### config.mk
export PLATFORM = ihp-sg13g2
export DESIGN_NAME = arb_rr_ctrl
export DESIGN_NICKNAME = d
export VERILOG_FILES = /design/src/rtl/arb_pkg.sv /design/src/rtl/rr_pick.sv /design/src/rtl/arb_rr_ctrl.sv
export SDC_FILE = /design/constraint.sdc
export NUM_CORES = 1
export LEC_CHECK = 0
export ABC_CLOCK_PERIOD_IN_PS = 1900
export BUFFER_PORTS_ARGS = -buffer_cell sg13g2_buf_4
export CAP_MARGIN = 20
export CORE_MARGIN = 25
export CORE_UTILIZATION = 57
export DETAILED_ROUTE_END_ITERATION = 8
export GPL_ROUTABILITY_DRIVEN = 1
export PLACE_DENSITY_LB_ADDON = 0.05
export SLEW_MARGIN = 20
export SYNTH_ARGS = -nofsm -noshare
export SYNTH_HDL_FRONTEND = slang
export SYNTH_SLANG_ARGS = --single-unit
### constraint.sdc
create_clock -name clk -period 1.9 [get_ports clk]
set_input_delay 0.095 -clock clk [delete_from_list [all_inputs] [get_ports clk]]
set_output_delay 0.095 -clock clk [all_outputs]
set_load 0.01 [all_outputs]
### src/rtl/arb_pkg.sv
// Shared types and constants for the round-robin arbiter.
// Imported by the picker and the arbiter control block.
package arb_pkg;

    typedef enum logic {
        IDLE = 1'b0,
        BUSY = 1'b1
    } state_t;

    localparam logic MODE_FIXED = 1'b0;
    localparam logic MODE_RR    = 1'b1;

    localparam int N_DEF        = 8;
    localparam int MAX_HOLD_DEF = 16;

endpackage

### src/rtl/rr_pick.sv
// Masked priority encoder: lowest request at or above ptr in
// round-robin mode, falling back to the lowest request overall.
module rr_pick
    import arb_pkg::*;
#(
    parameter int N     = N_DEF,
    parameter int IDX_W = $clog2(N_DEF)
) (
    input  logic [N-1:0]     req,
    input  logic [IDX_W-1:0] ptr,
    input  logic             mode,
    output logic             any,
    output logic [IDX_W-1:0] idx
);

    localparam logic [N-1:0] ONE = N'(1);

    logic [N-1:0] below;
    logic [N-1:0] masked;
    logic [N-1:0] pool;

    assign below  = (ONE << ptr) - ONE;
    assign masked = (mode == MODE_RR) ? (req & ~below) : req;
    assign pool   = (|masked) ? masked : req;
    assign any    = |req;

    // Lowest set bit of the chosen pool wins.
    always_comb begin
        idx = '0;
        for (int i = N - 1; i >= 0; i--) begin
            if (pool[i]) idx = IDX_W'(i);
        end
    end

endmodule

### src/rtl/arb_rr_ctrl.sv
// Arbiter control: IDLE/BUSY FSM, hold timer, round-robin pointer
// and registered grant outputs steering the shared resource.
module arb_rr_ctrl
    import arb_pkg::*;
#(
    parameter int N        = N_DEF,
    parameter int IDX_W    = 3,
    parameter int MAX_HOLD = MAX_HOLD_DEF,
    parameter int CNT_W    = 5
) (
    input  logic             clk,
    input  logic             rst_n,
    input  logic [N-1:0]     req,
    input  logic             done,
    input  logic             mode,
    output logic [N-1:0]     gnt,
    output logic [IDX_W-1:0] gnt_idx,
    output logic             gnt_valid,
    output logic             timeout
);

    localparam logic [N-1:0]     ONE     = N'(1);
    localparam logic [CNT_W-1:0] HOLD_LIM = CNT_W'(MAX_HOLD - 1);

    state_t           state;
    logic [CNT_W-1:0] hold_cnt;
    logic [IDX_W-1:0] rr_ptr;

    logic             pick_any;
    logic [IDX_W-1:0] pick_idx;
    logic             withdrawn;
    logic             expired;
    logic             release_now;

    rr_pick #(
        .N     (N),
        .IDX_W (IDX_W)
    ) u_pick (
        .req  (req),
        .ptr  (rr_ptr),
        .mode (mode),
        .any  (pick_any),
        .idx  (pick_idx)
    );

    assign withdrawn   = ~req[gnt_idx];
    assign expired     = (hold_cnt == HOLD_LIM);
    assign release_now = done | withdrawn | expired;

    // Arbitration FSM with registered grant outputs and hold timer.
    always_ff @(posedge clk or negedge rst_n) begin
        if (!rst_n) begin
            state     <= IDLE;
            gnt       <= '0;
            gnt_idx   <= '0;
            gnt_valid <= 1'b0;
            timeout   <= 1'b0;
            hold_cnt  <= '0;
            rr_ptr    <= '0;
        end else begin
            timeout <= 1'b0;
            unique case (state)
                IDLE: begin
                    if (pick_any) begin
                        state     <= BUSY;
                        gnt       <= ONE << pick_idx;
                        gnt_idx   <= pick_idx;
                        gnt_valid <= 1'b1;
                        hold_cnt  <= '0;
                        if (mode == MODE_RR) begin
                            rr_ptr <= pick_idx + IDX_W'(1);
                        end
                    end
                end
                BUSY: begin
                    if (hold_cnt != '1) begin
                        hold_cnt <= hold_cnt + CNT_W'(1);
                    end
                    if (release_now) begin
                        state     <= IDLE;
                        gnt       <= '0;
                        gnt_idx   <= '0;
                        gnt_valid <= 1'b0;
                        timeout   <= expired & ~done & ~withdrawn;
                    end
                end
                default: begin
                    state <= IDLE;
                end
            endcase
        end
    end

endmodule

# [Word-level counts from Yosys, hierarchy flattened]
# Index checks and enable logic that the tools add are counted.
[totals] wordCells=61 regBits=22 inputBits=12 out_inout_bits=13
[op_classes] n_mux=29 reduce_logical=5 n_bitwise=9 n_addsub=3 shift=2 magnitude_cmp=1 n_eq_ne=5
[ops] cell="8-bit 2-to-1 mux" count=4
[ops] cell="3-bit 2-to-1 mux" count=10
[ops] cell="8-bit case mux with 2 select lines" count=1
[ops] cell="8-bit OR reduction" count=2
[ops] cell="1-bit by 3-bit << shifter with 8-bit output, first input constant" count=2
[ops] cell="5-bit 2-to-1 mux" count=2
[ops] cell="5-bit case mux with 2 select lines" count=1
[ops] cell="8-bit bitwise AND" count=1
[ops] cell="8-bit inverter" count=1
[ops] cell="8-bit by 1-bit subtractor with 8-bit output, second input constant" count=1
[ops] cell="1-bit 2-to-1 mux" count=7
[ops] cell="3-bit case mux with 2 select lines" count=1
[ops] cell="5-bit by 1-bit adder with 5-bit output, second input constant" count=1
[ops] cell="5-bit by 4-bit == test with 1-bit output, second input constant" count=1
[ops] cell="5-bit != test, second input constant" count=1
[ops] cell="3-bit by 4-bit less-than comparator with 1-bit output, second input constant" count=1
[ops] cell="2-bit by 1-bit != test with 1-bit output, second input constant" count=2
[ops] cell="1-bit case mux with 2 select lines" count=2
[ops] cell="2-bit AND reduction" count=2
[ops] cell="3-bit by 1-bit adder with 3-bit output, second input constant" count=1
[ops] cell="1-bit binary-select mux with 3-bit select" count=1
[ops] cell="1-bit inverter" count=3
[ops] cell="3-bit AND reduction" count=1
[ops] cell="1-bit bitwise AND" count=2
[ops] cell="2 further kinds" count=3

# [Longest topological paths before layout]
# Gate-level depths: netlist of the first run.
[depth] word_depth=18 ltp_mapped=12 depth_no_buf=8

# [Cells and area by module]
# A second synthesis of the first run with hierarchy kept.
[hier_totals] hier_cells=167 area_unflattened_um2=2480.1
[by_module_without_submodules] module="arb_rr_ctrl" seq_area_each_um2=1077.8 instances=1 area_per_inst_um2=1935.9 cells_each=112
[by_module_without_submodules] module="rr_pick" seq_area_each_um2=0.0 instances=1 area_per_inst_um2=544.2 cells_each=55

# [Worst setup path before layout of the first run]
# OpenSTA, ideal clock, no wires.
[synth_timing] path_kind="register to register" from="reg rr_ptr[1]" to="reg gnt_idx[0]" t_required_ns=1.773 path_stages_with_launch=11 setup_slack_ns=0.286 synth_period_minus_slack_ns=1.614 arrival_time_ns=1.487 path_buffers=2 setup_ns=0.127 cell_sequence="dfrbpq_1 buf_8 or2_1 a221oi_1 a221oi_1 a221oi_1 nand4_1 o21ai_1 buf_8 nand2_1 o21ai_1"
[synth_via] elab_chain_len=17
[synth_rtl] item="from (decl)" line="arb_rr_ctrl.sv:27" rtl="logic [IDX_W-1:0] rr_ptr;"
[synth_rtl] item="from (signal assigned)" line="arb_rr_ctrl.sv:71" rtl="rr_ptr <= pick_idx + IDX_W'(1);"
[synth_rtl] item="1-bit by 3-bit << shifter with 8-bit output *" line="rr_pick.sv:22" rtl="assign below = (ONE << ptr) - ONE;"
[synth_rtl] item="8-bit by 1-bit subtractor with 8-bit output *" line="rr_pick.sv:22"
[synth_rtl] item="8-bit inverter *" line="rr_pick.sv:23" rtl="assign masked = (mode == MODE_RR) ? (req & ~below) : req;"
[synth_rtl] item="8-bit bitwise AND *" line="rr_pick.sv:23"
[synth_rtl] item="8-bit 2-to-1 mux *" line="rr_pick.sv:23"
[synth_rtl] item="8-bit OR reduction" line="rr_pick.sv:24" rtl="assign pool = (|masked) ? masked : req;"
[synth_rtl] item="8-bit 2-to-1 mux *" line="rr_pick.sv:24"
[synth_rtl] item="3-bit 2-to-1 mux (7 in a row)" line="rr_pick.sv:31" rtl="if (pool[i]) idx = IDX_W'(i);"
[synth_rtl] item="3-bit 2-to-1 mux *" line="rr_pick.sv:31"
[synth_rtl] item="3-bit 2-to-1 mux *" line="arb_rr_ctrl.sv:64" rtl="if (pick_any) begin"
[synth_rtl] item="3-bit case mux with 2 select lines *" line="arb_rr_ctrl.sv:62" rtl="unique case (state)"
[synth_rtl] item="to (signal assigned)" line="arb_rr_ctrl.sv:67" rtl="gnt_idx <= pick_idx;"
[synth_rtl] item="to (decl)" line="arb_rr_ctrl.sv:17" rtl="output logic [IDX_W-1:0] gnt_idx,"
# Mark *: on every way between the ends. The rest lies on a longest branch, timed or not. The select of a mux whose other input is x is not followed.
# A chain may end at the register's enable or synchronous reset.

# [Worst setup path in the final report of the first run]
[layout_timing] from="reg rr_ptr[0]" to="reg gnt[2]"
[layout_via] elab_chain_len=18
[layout_rtl] item="1-bit by 3-bit << shifter with 8-bit output *" line="rr_pick.sv:22"
[layout_rtl] item="8-bit by 1-bit subtractor with 8-bit output *" line="rr_pick.sv:22"
[layout_rtl] item="8-bit inverter *" line="rr_pick.sv:23"
[layout_rtl] item="8-bit bitwise AND *" line="rr_pick.sv:23"
[layout_rtl] item="8-bit 2-to-1 mux *" line="rr_pick.sv:23"
[layout_rtl] item="8-bit OR reduction" line="rr_pick.sv:24"
[layout_rtl] item="8-bit 2-to-1 mux *" line="rr_pick.sv:24"
[layout_rtl] item="3-bit 2-to-1 mux (7 in a row)" line="rr_pick.sv:31"
[layout_rtl] item="3-bit 2-to-1 mux *" line="rr_pick.sv:31"
[layout_rtl] item="1-bit by 3-bit << shifter with 8-bit output *" line="arb_rr_ctrl.sv:66" rtl="gnt <= ONE << pick_idx;"
[layout_rtl] item="8-bit 2-to-1 mux *" line="arb_rr_ctrl.sv:64"
[layout_rtl] item="8-bit case mux with 2 select lines *" line="arb_rr_ctrl.sv:62"
[layout_rtl] item="to (signal assigned)" line="arb_rr_ctrl.sv:66"
[layout_rtl] item="to (decl)" line="arb_rr_ctrl.sv:16" rtl="output logic [N-1:0] gnt,"
# Marks and branches as above.

==> results.json, run 1 <==
{
  "sequential_area_share_after_synthesis": 0.399,
  "path_clk_slew_ns": 0.07,
  "synth.top_cell.area_share": 0.399,
  "slew_viol_final": 0,
  "die_y_um": 119,
  "worstReg2RegEnd": "gnt[2]",
  "placementRows": 17,
  "timing.critical_path.slowest_cell_delay_ns": 0.23,
  "cts-buffers-inserted": 5,
  "layout-area-overhead-vs-synth_pct": 17.4,
  "synth_cells": 191,
  "hold_class": "input port to async pin",
  "synthesis.yosys.warnings": 1,
  "drc": 0,
  "ys.flop_type": "sg13g2_dfrbpq_1",
  "design_power_total_w": 0.00171,
  "tritoncts_num_sinks": 22,
  "crit_required_ns": 1.97,
  "share_of_layout_cells_above_drive_strength_1": 0.165,
  "metal4_usage": 0.00432,
  "drt_iter0_markers": 211,
  "status": "finished clean",
  "fanout_violations": 0,
  "floorplan.tapcells": 0,
  "io-pin-count": 25,
  "post_synthesis_register_bit_count": 22,
  "cpLargestDelayFamily": "compound AO/OA/AOI/OAI gates",
  "worst_setup_path_start_kind": "flip-flop",
  "power_density_mw_per_mm2": 538,
  "most_frequent_cells_in_the_layout": "28 x sg13g2_nand2_1, 25 x sg13g2_buf_4, 24 x sg13g2_o21ai_1",
  "gp_routability_congestion": 0.569,
  "wl_um": 5950,
  "grt_util_metal3": 0.0898,
  "grt-busiest-layer": "Metal2",
  "clk_path_buf_depth": 2,
  "timing_worst_slew_pin_value_ns": 0.283,
  "post-synth-top-area-cell": "sg13g2_dfrbpq_1",
  "netlist_top_cells_area": "sg13g2_dfrbpq_1 40%, sg13g2_o21ai_1 8.1%, sg13g2_nand2_1 7.8%, sg13g2_a21oi_1 4.7%, sg13g2_a21o_1 4.2%",
  "maxCapViolCount": 0,
  "setup.reg_to_reg.worst_slack_ns": 0.13,
  "buffer_cell_driving_the_clock_tree_root": "sg13g2_buf_2",
  "crit-reg2reg-launch": "rr_ptr[0]",
  "crit_slowest_cell": "sg13g2_dfrbpq_2",
  "timing_hold_violations_final": 0,
  "critical_path.max_fanout": 8,
  "ir_drop_v": 0.00387,
  "synth_area_mm2": 0.00270,
  "global_route_wire_length_before_repair_um": 9210,
  "placement.io_buffers": 24,
  "synth_cell_types": 27,
  "use_metal2": 0.142,
  "globalRouteTotalUtil": 0.0575,
  "worst_hold_slack_ns": 0.104,
  "initial_core_util": 0.617,
  "worst_skew_pair.late_latency_ns": 0.20,
  "diodes_inserted": 0,
  "main_combinational_cell_family_by_area_after_synthesis": "simple AND/OR/NAND/NOR gates",
  "final_nets": 249,
  "post-route-period-util": 0.932,
  "reg2reg_depth": 9,
  "hpwlAfterDp_um": 4670,
  "power_leakage_nw": 95.4,
  "skew_ns": 0.0140,
  "antenna_found_initial": 0,
  "fp.dieW_um": 119,
  "postSynthAreaPerCell_um2": 14.2,
  "largest_net_degree_at_the_start_of_global_routing": 9,
  "post_drt_via_cell_ratio": 6.82,
  "worst-setup-path-type": "flip-flop to flip-flop",
  "cells_along_the_critical_path": "or2_1 -> a221oi_1 -> a221oi_1 -> a221oi_1 -> nand4_1 -> o21ai_1 -> buf_4 -> nand2_1 -> o21ai_1",
  "synth.area.mux_share": 0.0349,
  "core_region_area_mm2": 0.00438,
  "first_global_vias": 1551,
  "post_route_minimum_period_ns": 1.77,
  "max_freq_mhz": 565,
  "synth_nets": 203,
  "timing.critical_path.arrival_ns": 1.84,
  "cts_tree": "done",
  "cts.htree.levels": 2,
  "critPathCaptureType": "flip-flop",
  "synth_compound_area_frac": 0.231,
  "fp.dieArea_mm2": 0.0141,
  "setup-violations-final": 0,
  "max_slew_margin": 0.887,
  "dr.pass1.iters": 4,
  "worstPathBufferInverterCount": 1,
  "ant_nets": 0,
  "post_synth_and_or_nand_nor_area_fraction": 0.246,
  "vias": 1616,
  "most_used_cell_cp": "sg13g2_a221oi_1",
  "synth_xor_area_frac": 0.00537,
  "grt_remaining_overflow": 0,
  "final_common_cell": "sg13g2_nand2_1",
  "wire_per_inst_um": 25.1
}
-- cells in the mapped netlist (2+ instances only) --
library cell / number
sg13g2_and4_1: 2
sg13g2_nor2_1: 10
sg13g2_nand2b_1: 6
sg13g2_dfrbpq_1: 22
sg13g2_a22oi_1: 6
sg13g2_a221oi_1: 7
sg13g2_a21o_1: 9
sg13g2_buf_8: 2
sg13g2_or2_1: 3
sg13g2_nand3_1: 8
sg13g2_o21ai_1: 24
sg13g2_buf_4: 4
sg13g2_and2_1: 8
sg13g2_inv_1: 19
sg13g2_nor2b_1: 3
sg13g2_a21oi_1: 14
sg13g2_mux4_1: 2
sg13g2_nand2_1: 29
sg13g2_nand4_1: 5
-- repair_timing --
item                                    CTS  global route
setup buffers                             0            11
hold buffers                              0             0
gates resized for setup                   0             5
endpoints found under the setup margin    0            16
-- flip-flops by register name (all words and copies together) (netlist names) --
name	cells
gnt	8
hold_cnt	5
state	1
gnt_valid	1
rr_ptr	3
gnt_idx	3
timeout	1
-- cell type report --
class,instances,area [um^2]
multi-input cells,142,1400
fillers,207,1210
inverters,20,111
flip-flops and latches,22,1080
clock inverters,2,10.9
clock buffers,5,45.4
repair buffers,46,521
-- through the flow --
stage / util / instance area (um^2) / TNS (ns) / instances / setup slack [ns]
floorplan: - / 2700 / 0 / 191 / 0.286
global placement: 0.691 / 3020 / 0 / 219 / 0.147
detailed placement: 0.691 / 3020 / 0 / 219 / 0.0367
CTS: 0.703 / 3080 / 0 / 226 / 0.00153
global route: 0.725 / 3170 / -0.00378 / 237 / -0.00378
finish: 0.725 / 3170 / 0 / 237 / 0.129
-- where the power goes --
part	switching [W]	internal, W
combinational	0.000345	0.000292
sequential	0.0000942	0.000818
clock	0.000102	0.0000560
-- how the worst max path moves through the flow --
stage	from	endpoint	slack [ns]	depth (start not counted)
2_1_floorplan	rr_ptr[1]	gnt_idx[0]	0.29	10
3_3_place_gp	rr_ptr[1]	gnt[1]	0.15	10
3_5_place_dp	rr_ptr[0]	gnt[2]	0.04	9
4_1_cts	rr_ptr[0]	gnt[2]	0.002	9
5_1_grt	rr_ptr[0]	gnt[5]	-0.004	9
6_report	rr_ptr[0]	gnt[2]	0.13	9
-- cells by family after synthesis --
| kind of cell | count (synthesis) |
|---|---|
| AOI/OAI and AO/OA | 60 |
| DFF | 22 |
| buffers and inverters | 27 |
| and+or+nand+nor | 78 |
| xor gates and xnor gates | 1 |
| muxes | 3 |
-- worst register-to-register path: cells and delay by family (launching register included) --
family,cells,stage delay (ns)
flops,1,0.23
compound gates,5,0.82
simple gates,3,0.39
buf+inv,1,0.18
-- metal layers --
layer / share of wire / vias up / routed length [um]
Metal5: 0.0020 / - / 12
Metal3: 0.43 / 97 / 2590
Metal1: - / 782 / -
Metal2: 0.48 / 735 / 2890
Metal4: 0.078 / 2 / 467
(Power assumes the default switching activity.)
==> inputs of run 2 (changes only) <==
Settings changed: ABC_AREA from default to 1, CORE_UTILIZATION 57 to 56.
==> run 2 against run 1 <==
- hold slack improved by 0.0038 ns
- core utilization fell by 0.18 points
- global-route usage fell by 0.76 points
- largest cell class unchanged
- critical endpoint is now gnt[3]
- worst setup slack improved by 0.072 ns
- largest power group unchanged
- critical path type unchanged
- routed wire length fell by 21%
- via count fell by 18%
- power fell by 9.5%
- clock-buffer cell count did not move
- non-clock buffer count fell by 18
==> results.json, run 2 <==
{
  "antenna_found_initial": 0,
  "post_drt_via_cell_ratio": 5.90,
  "worst_setup_path_start_kind": "flip-flop",
  "hold_buffers": 0,
  "synth.top_cells.by_count": "62 x sg13g2_nand2_1, 31 x sg13g2_inv_1, 22 x sg13g2_dfrbpq_1",
  "fanout_violations": 0,
  "area.sequential_mm2": 0.00108,
  "synthesis.yosys.warnings": 1,
  "synth.area.mux_share": 0,
  "drt_iter0_markers": 70,
  "max_freq_mhz": 589,
  "final_common_cell": "sg13g2_nand2_1",
  "core_region_area_mm2": 0.00392,
  "first_global_vias": 1295,
  "layout-area-overhead-vs-synth_pct": 17.4,
  "cts.htree.levels": 2,
  "skew_ns": 0.00378,
  "post-route-period-util": 0.894,
  "max_flop_register": "gnt",
  "design_area_mm2": 0.00283,
  "diodes_inserted": 0,
  "power_density_mw_per_mm2": 546,
  "hold_class": "input port to async pin",
  "io-pin-count": 25,
  "timing_hold_violations_final": 0,
  "global_route_wire_length_before_repair_um": 7680,
  "critical_path.max_fanout": 8,
  "ant_nets": 0,
  "num-fill-cells": 192,
  "cells_along_the_critical_path": "inv_1 -> a21oi_1 -> nor2_1 -> nor2_2 -> nand2_2 -> a21oi_1 -> nor2_2 -> nand3_1 -> o21ai_1 -> buf_1 -> nand2_1 -> o21ai_1",
  "floorplan.tapcells": 0,
  "rsz_0062_raised_after_global_routing": "no",
  "tns_ns": 0,
  "path_clk_slew_ns": 0.07,
  "largest_net_degree_at_the_start_of_global_routing": 9,
  "grt_remaining_overflow": 0,
  "postPlaceCellArea_mm2": 0.00278,
  "synth_xor_area_frac": 0,
  "worst_skew_pair.late_latency_ns": 0.19,
  "crit_required_ns": 1.97,
  "fp.dieArea_mm2": 0.0134,
  "sequential_area_share_after_synthesis": 0.447,
  "timing.critical_path.arrival_ns": 1.77,
  "timing.critical_path.slowest_cell_delay_ns": 0.27,
  "cts_tree": "done",
  "post-synth-top-area-cell": "sg13g2_dfrbpq_1",
  "critPathCaptureType": "flip-flop",
  "setup-violations-final": 0,
  "initial_core_util": 0.616,
  "dr.pass1.iters": 4,
  "largest_registers": "gnt: 8 flops, hold_cnt: 5 flops",
  "netlist_top_cells_area": "sg13g2_dfrbpq_1 45%, sg13g2_nand2_1 19%, sg13g2_inv_1 7.0%, sg13g2_nand3_1 6.8%, sg13g2_o21ai_1 6.0%",
  "final_nets": 238,
  "multi_input_area_mm2": 0.00114,
  "post_route_minimum_period_ns": 1.70,
  "postSynthAreaPerCell_um2": 12.6,
  "slew_viol_final": 0,
  "post_synth_and_or_nand_nor_area_fraction": 0.353,
  "postCtsResizedCells": 0,
  "worst-setup-path-type": "flip-flop to flip-flop",
  "layout.core_utilization": 0.723,
  "post-cts-setup-buffers": 0,
  "synth.top_cell.area_share": 0.447,
  "maxCapViolCount": 0,
  "share_of_layout_cells_above_drive_strength_1": 0.177,
  "cts-buffers-inserted": 5,
  "vias": 1333,
  "gp_routability_congestion": 0.447,
  "synth_compound_area_frac": 0.122,
  "worstPathBufferInverterCount": 2,
  "ys.flop_type": "sg13g2_dfrbpq_1",
  "most_frequent_cells_in_the_layout": "62 x sg13g2_nand2_1, 33 x sg13g2_inv_1, 24 x sg13g2_buf_4",
  "synth_nets": 204,
  "cpLargestDelayFamily": "simple AND/OR/NAND/NOR gates",
  "main_combinational_cell_family_by_area_after_synthesis": "simple AND/OR/NAND/NOR gates",
  "ir_drop_v": 0.00656,
  "timing_worst_slew_pin_value_ns": 0.256,
  "yosysMostFrequentCell": "sg13g2_nand2_1",
  "crit_slowest_cell": "sg13g2_o21ai_1",
  "tritoncts_num_sinks": 22,
  "wire_per_inst_um": 20.9,
  "globalRouteTotalUtil": 0.0499,
  "power_leakage_nw": 82.7,
  "synth_cells": 192,
  "wl_um": 4720,
  "clk_path_buf_depth": 2,
  "synth_area_mm2": 0.00241,
  "hpwlAfterDp_um": 3850,
  "largest_reg_flops": 8,
  "die_y_um": 116,
  "post_synthesis_register_bit_count": 22,
  "synth_cell_types": 18,
  "placement.io_buffers": 24,
  "buffer_cell_driving_the_clock_tree_root": "sg13g2_buf_2",
  "placementRows": 16,
  "setup.reg_to_reg.worst_slack_ns": 0.20,
  "max_slew_margin": 0.898,
  "fp.dieW_um": 116,
  "status": "finished clean",
  "drc": 0
}
## run 2: cells by family after synthesis
group,after synthesis
buf+inv,33
flops,22
simple gates,106
compound gates,31
## run 2: path summary, 6_finish.rpt
kind                                   from  cells past startpoint           to
worst max register to register    rr_ptr[1]                     12       gnt[3]
worst min register to register  hold_cnt[4]                      2  hold_cnt[4]
min in group clk                       done                      4      timeout
worst max-delay path              rr_ptr[1]                     12       gnt[3]
worst min-delay path                  rst_n                      1  hold_cnt[2]
max in group asynchronous             rst_n                      2    rr_ptr[1]
## run 2: layout make-up
class                           instances  share of cell area
Inverter                               32              0.0621
Timing Repair Buffer                   28               0.133
Sequential cell                        22               0.381
Clock buffer                            5              0.0160
Clock inverter                          2             0.00384
Multi-Input combinational cell        137               0.404
## run 2: power by group
part | switching, W | internal, W | total, W
clock | 0.0000970 | 0.0000558 | 0.000153
sequential | 0.0000757 | 0.000824 | 0.000900
combinational | 0.000293 | 0.000200 | 0.000493
total | 0.000466 | 0.00108 | 0.00155
## run 2: per-layer routing
layer / wire length [um] / part of all wire / track usage
Metal2: 2460 / 0.52 / 0.124
Metal3: 2030 / 0.43 / 0.0806
Metal4: 213 / 0.045 / 0
Metal5: 19 / 0.0040 / 0
## run 2: through the flow
step           power, W  instances  hold slack (ns)  setup slack, ns
4_1_cts         0.00155        226           0.0983            0.247
5_1_grt         0.00164        226           0.0845           0.0545
6_report        0.00155        226            0.108            0.201
3_5_place_dp    0.00140        219            0.285            0.272
3_3_place_gp    0.00139        219            0.282            0.360
2_1_floorplan   0.00121        192            0.192            0.597
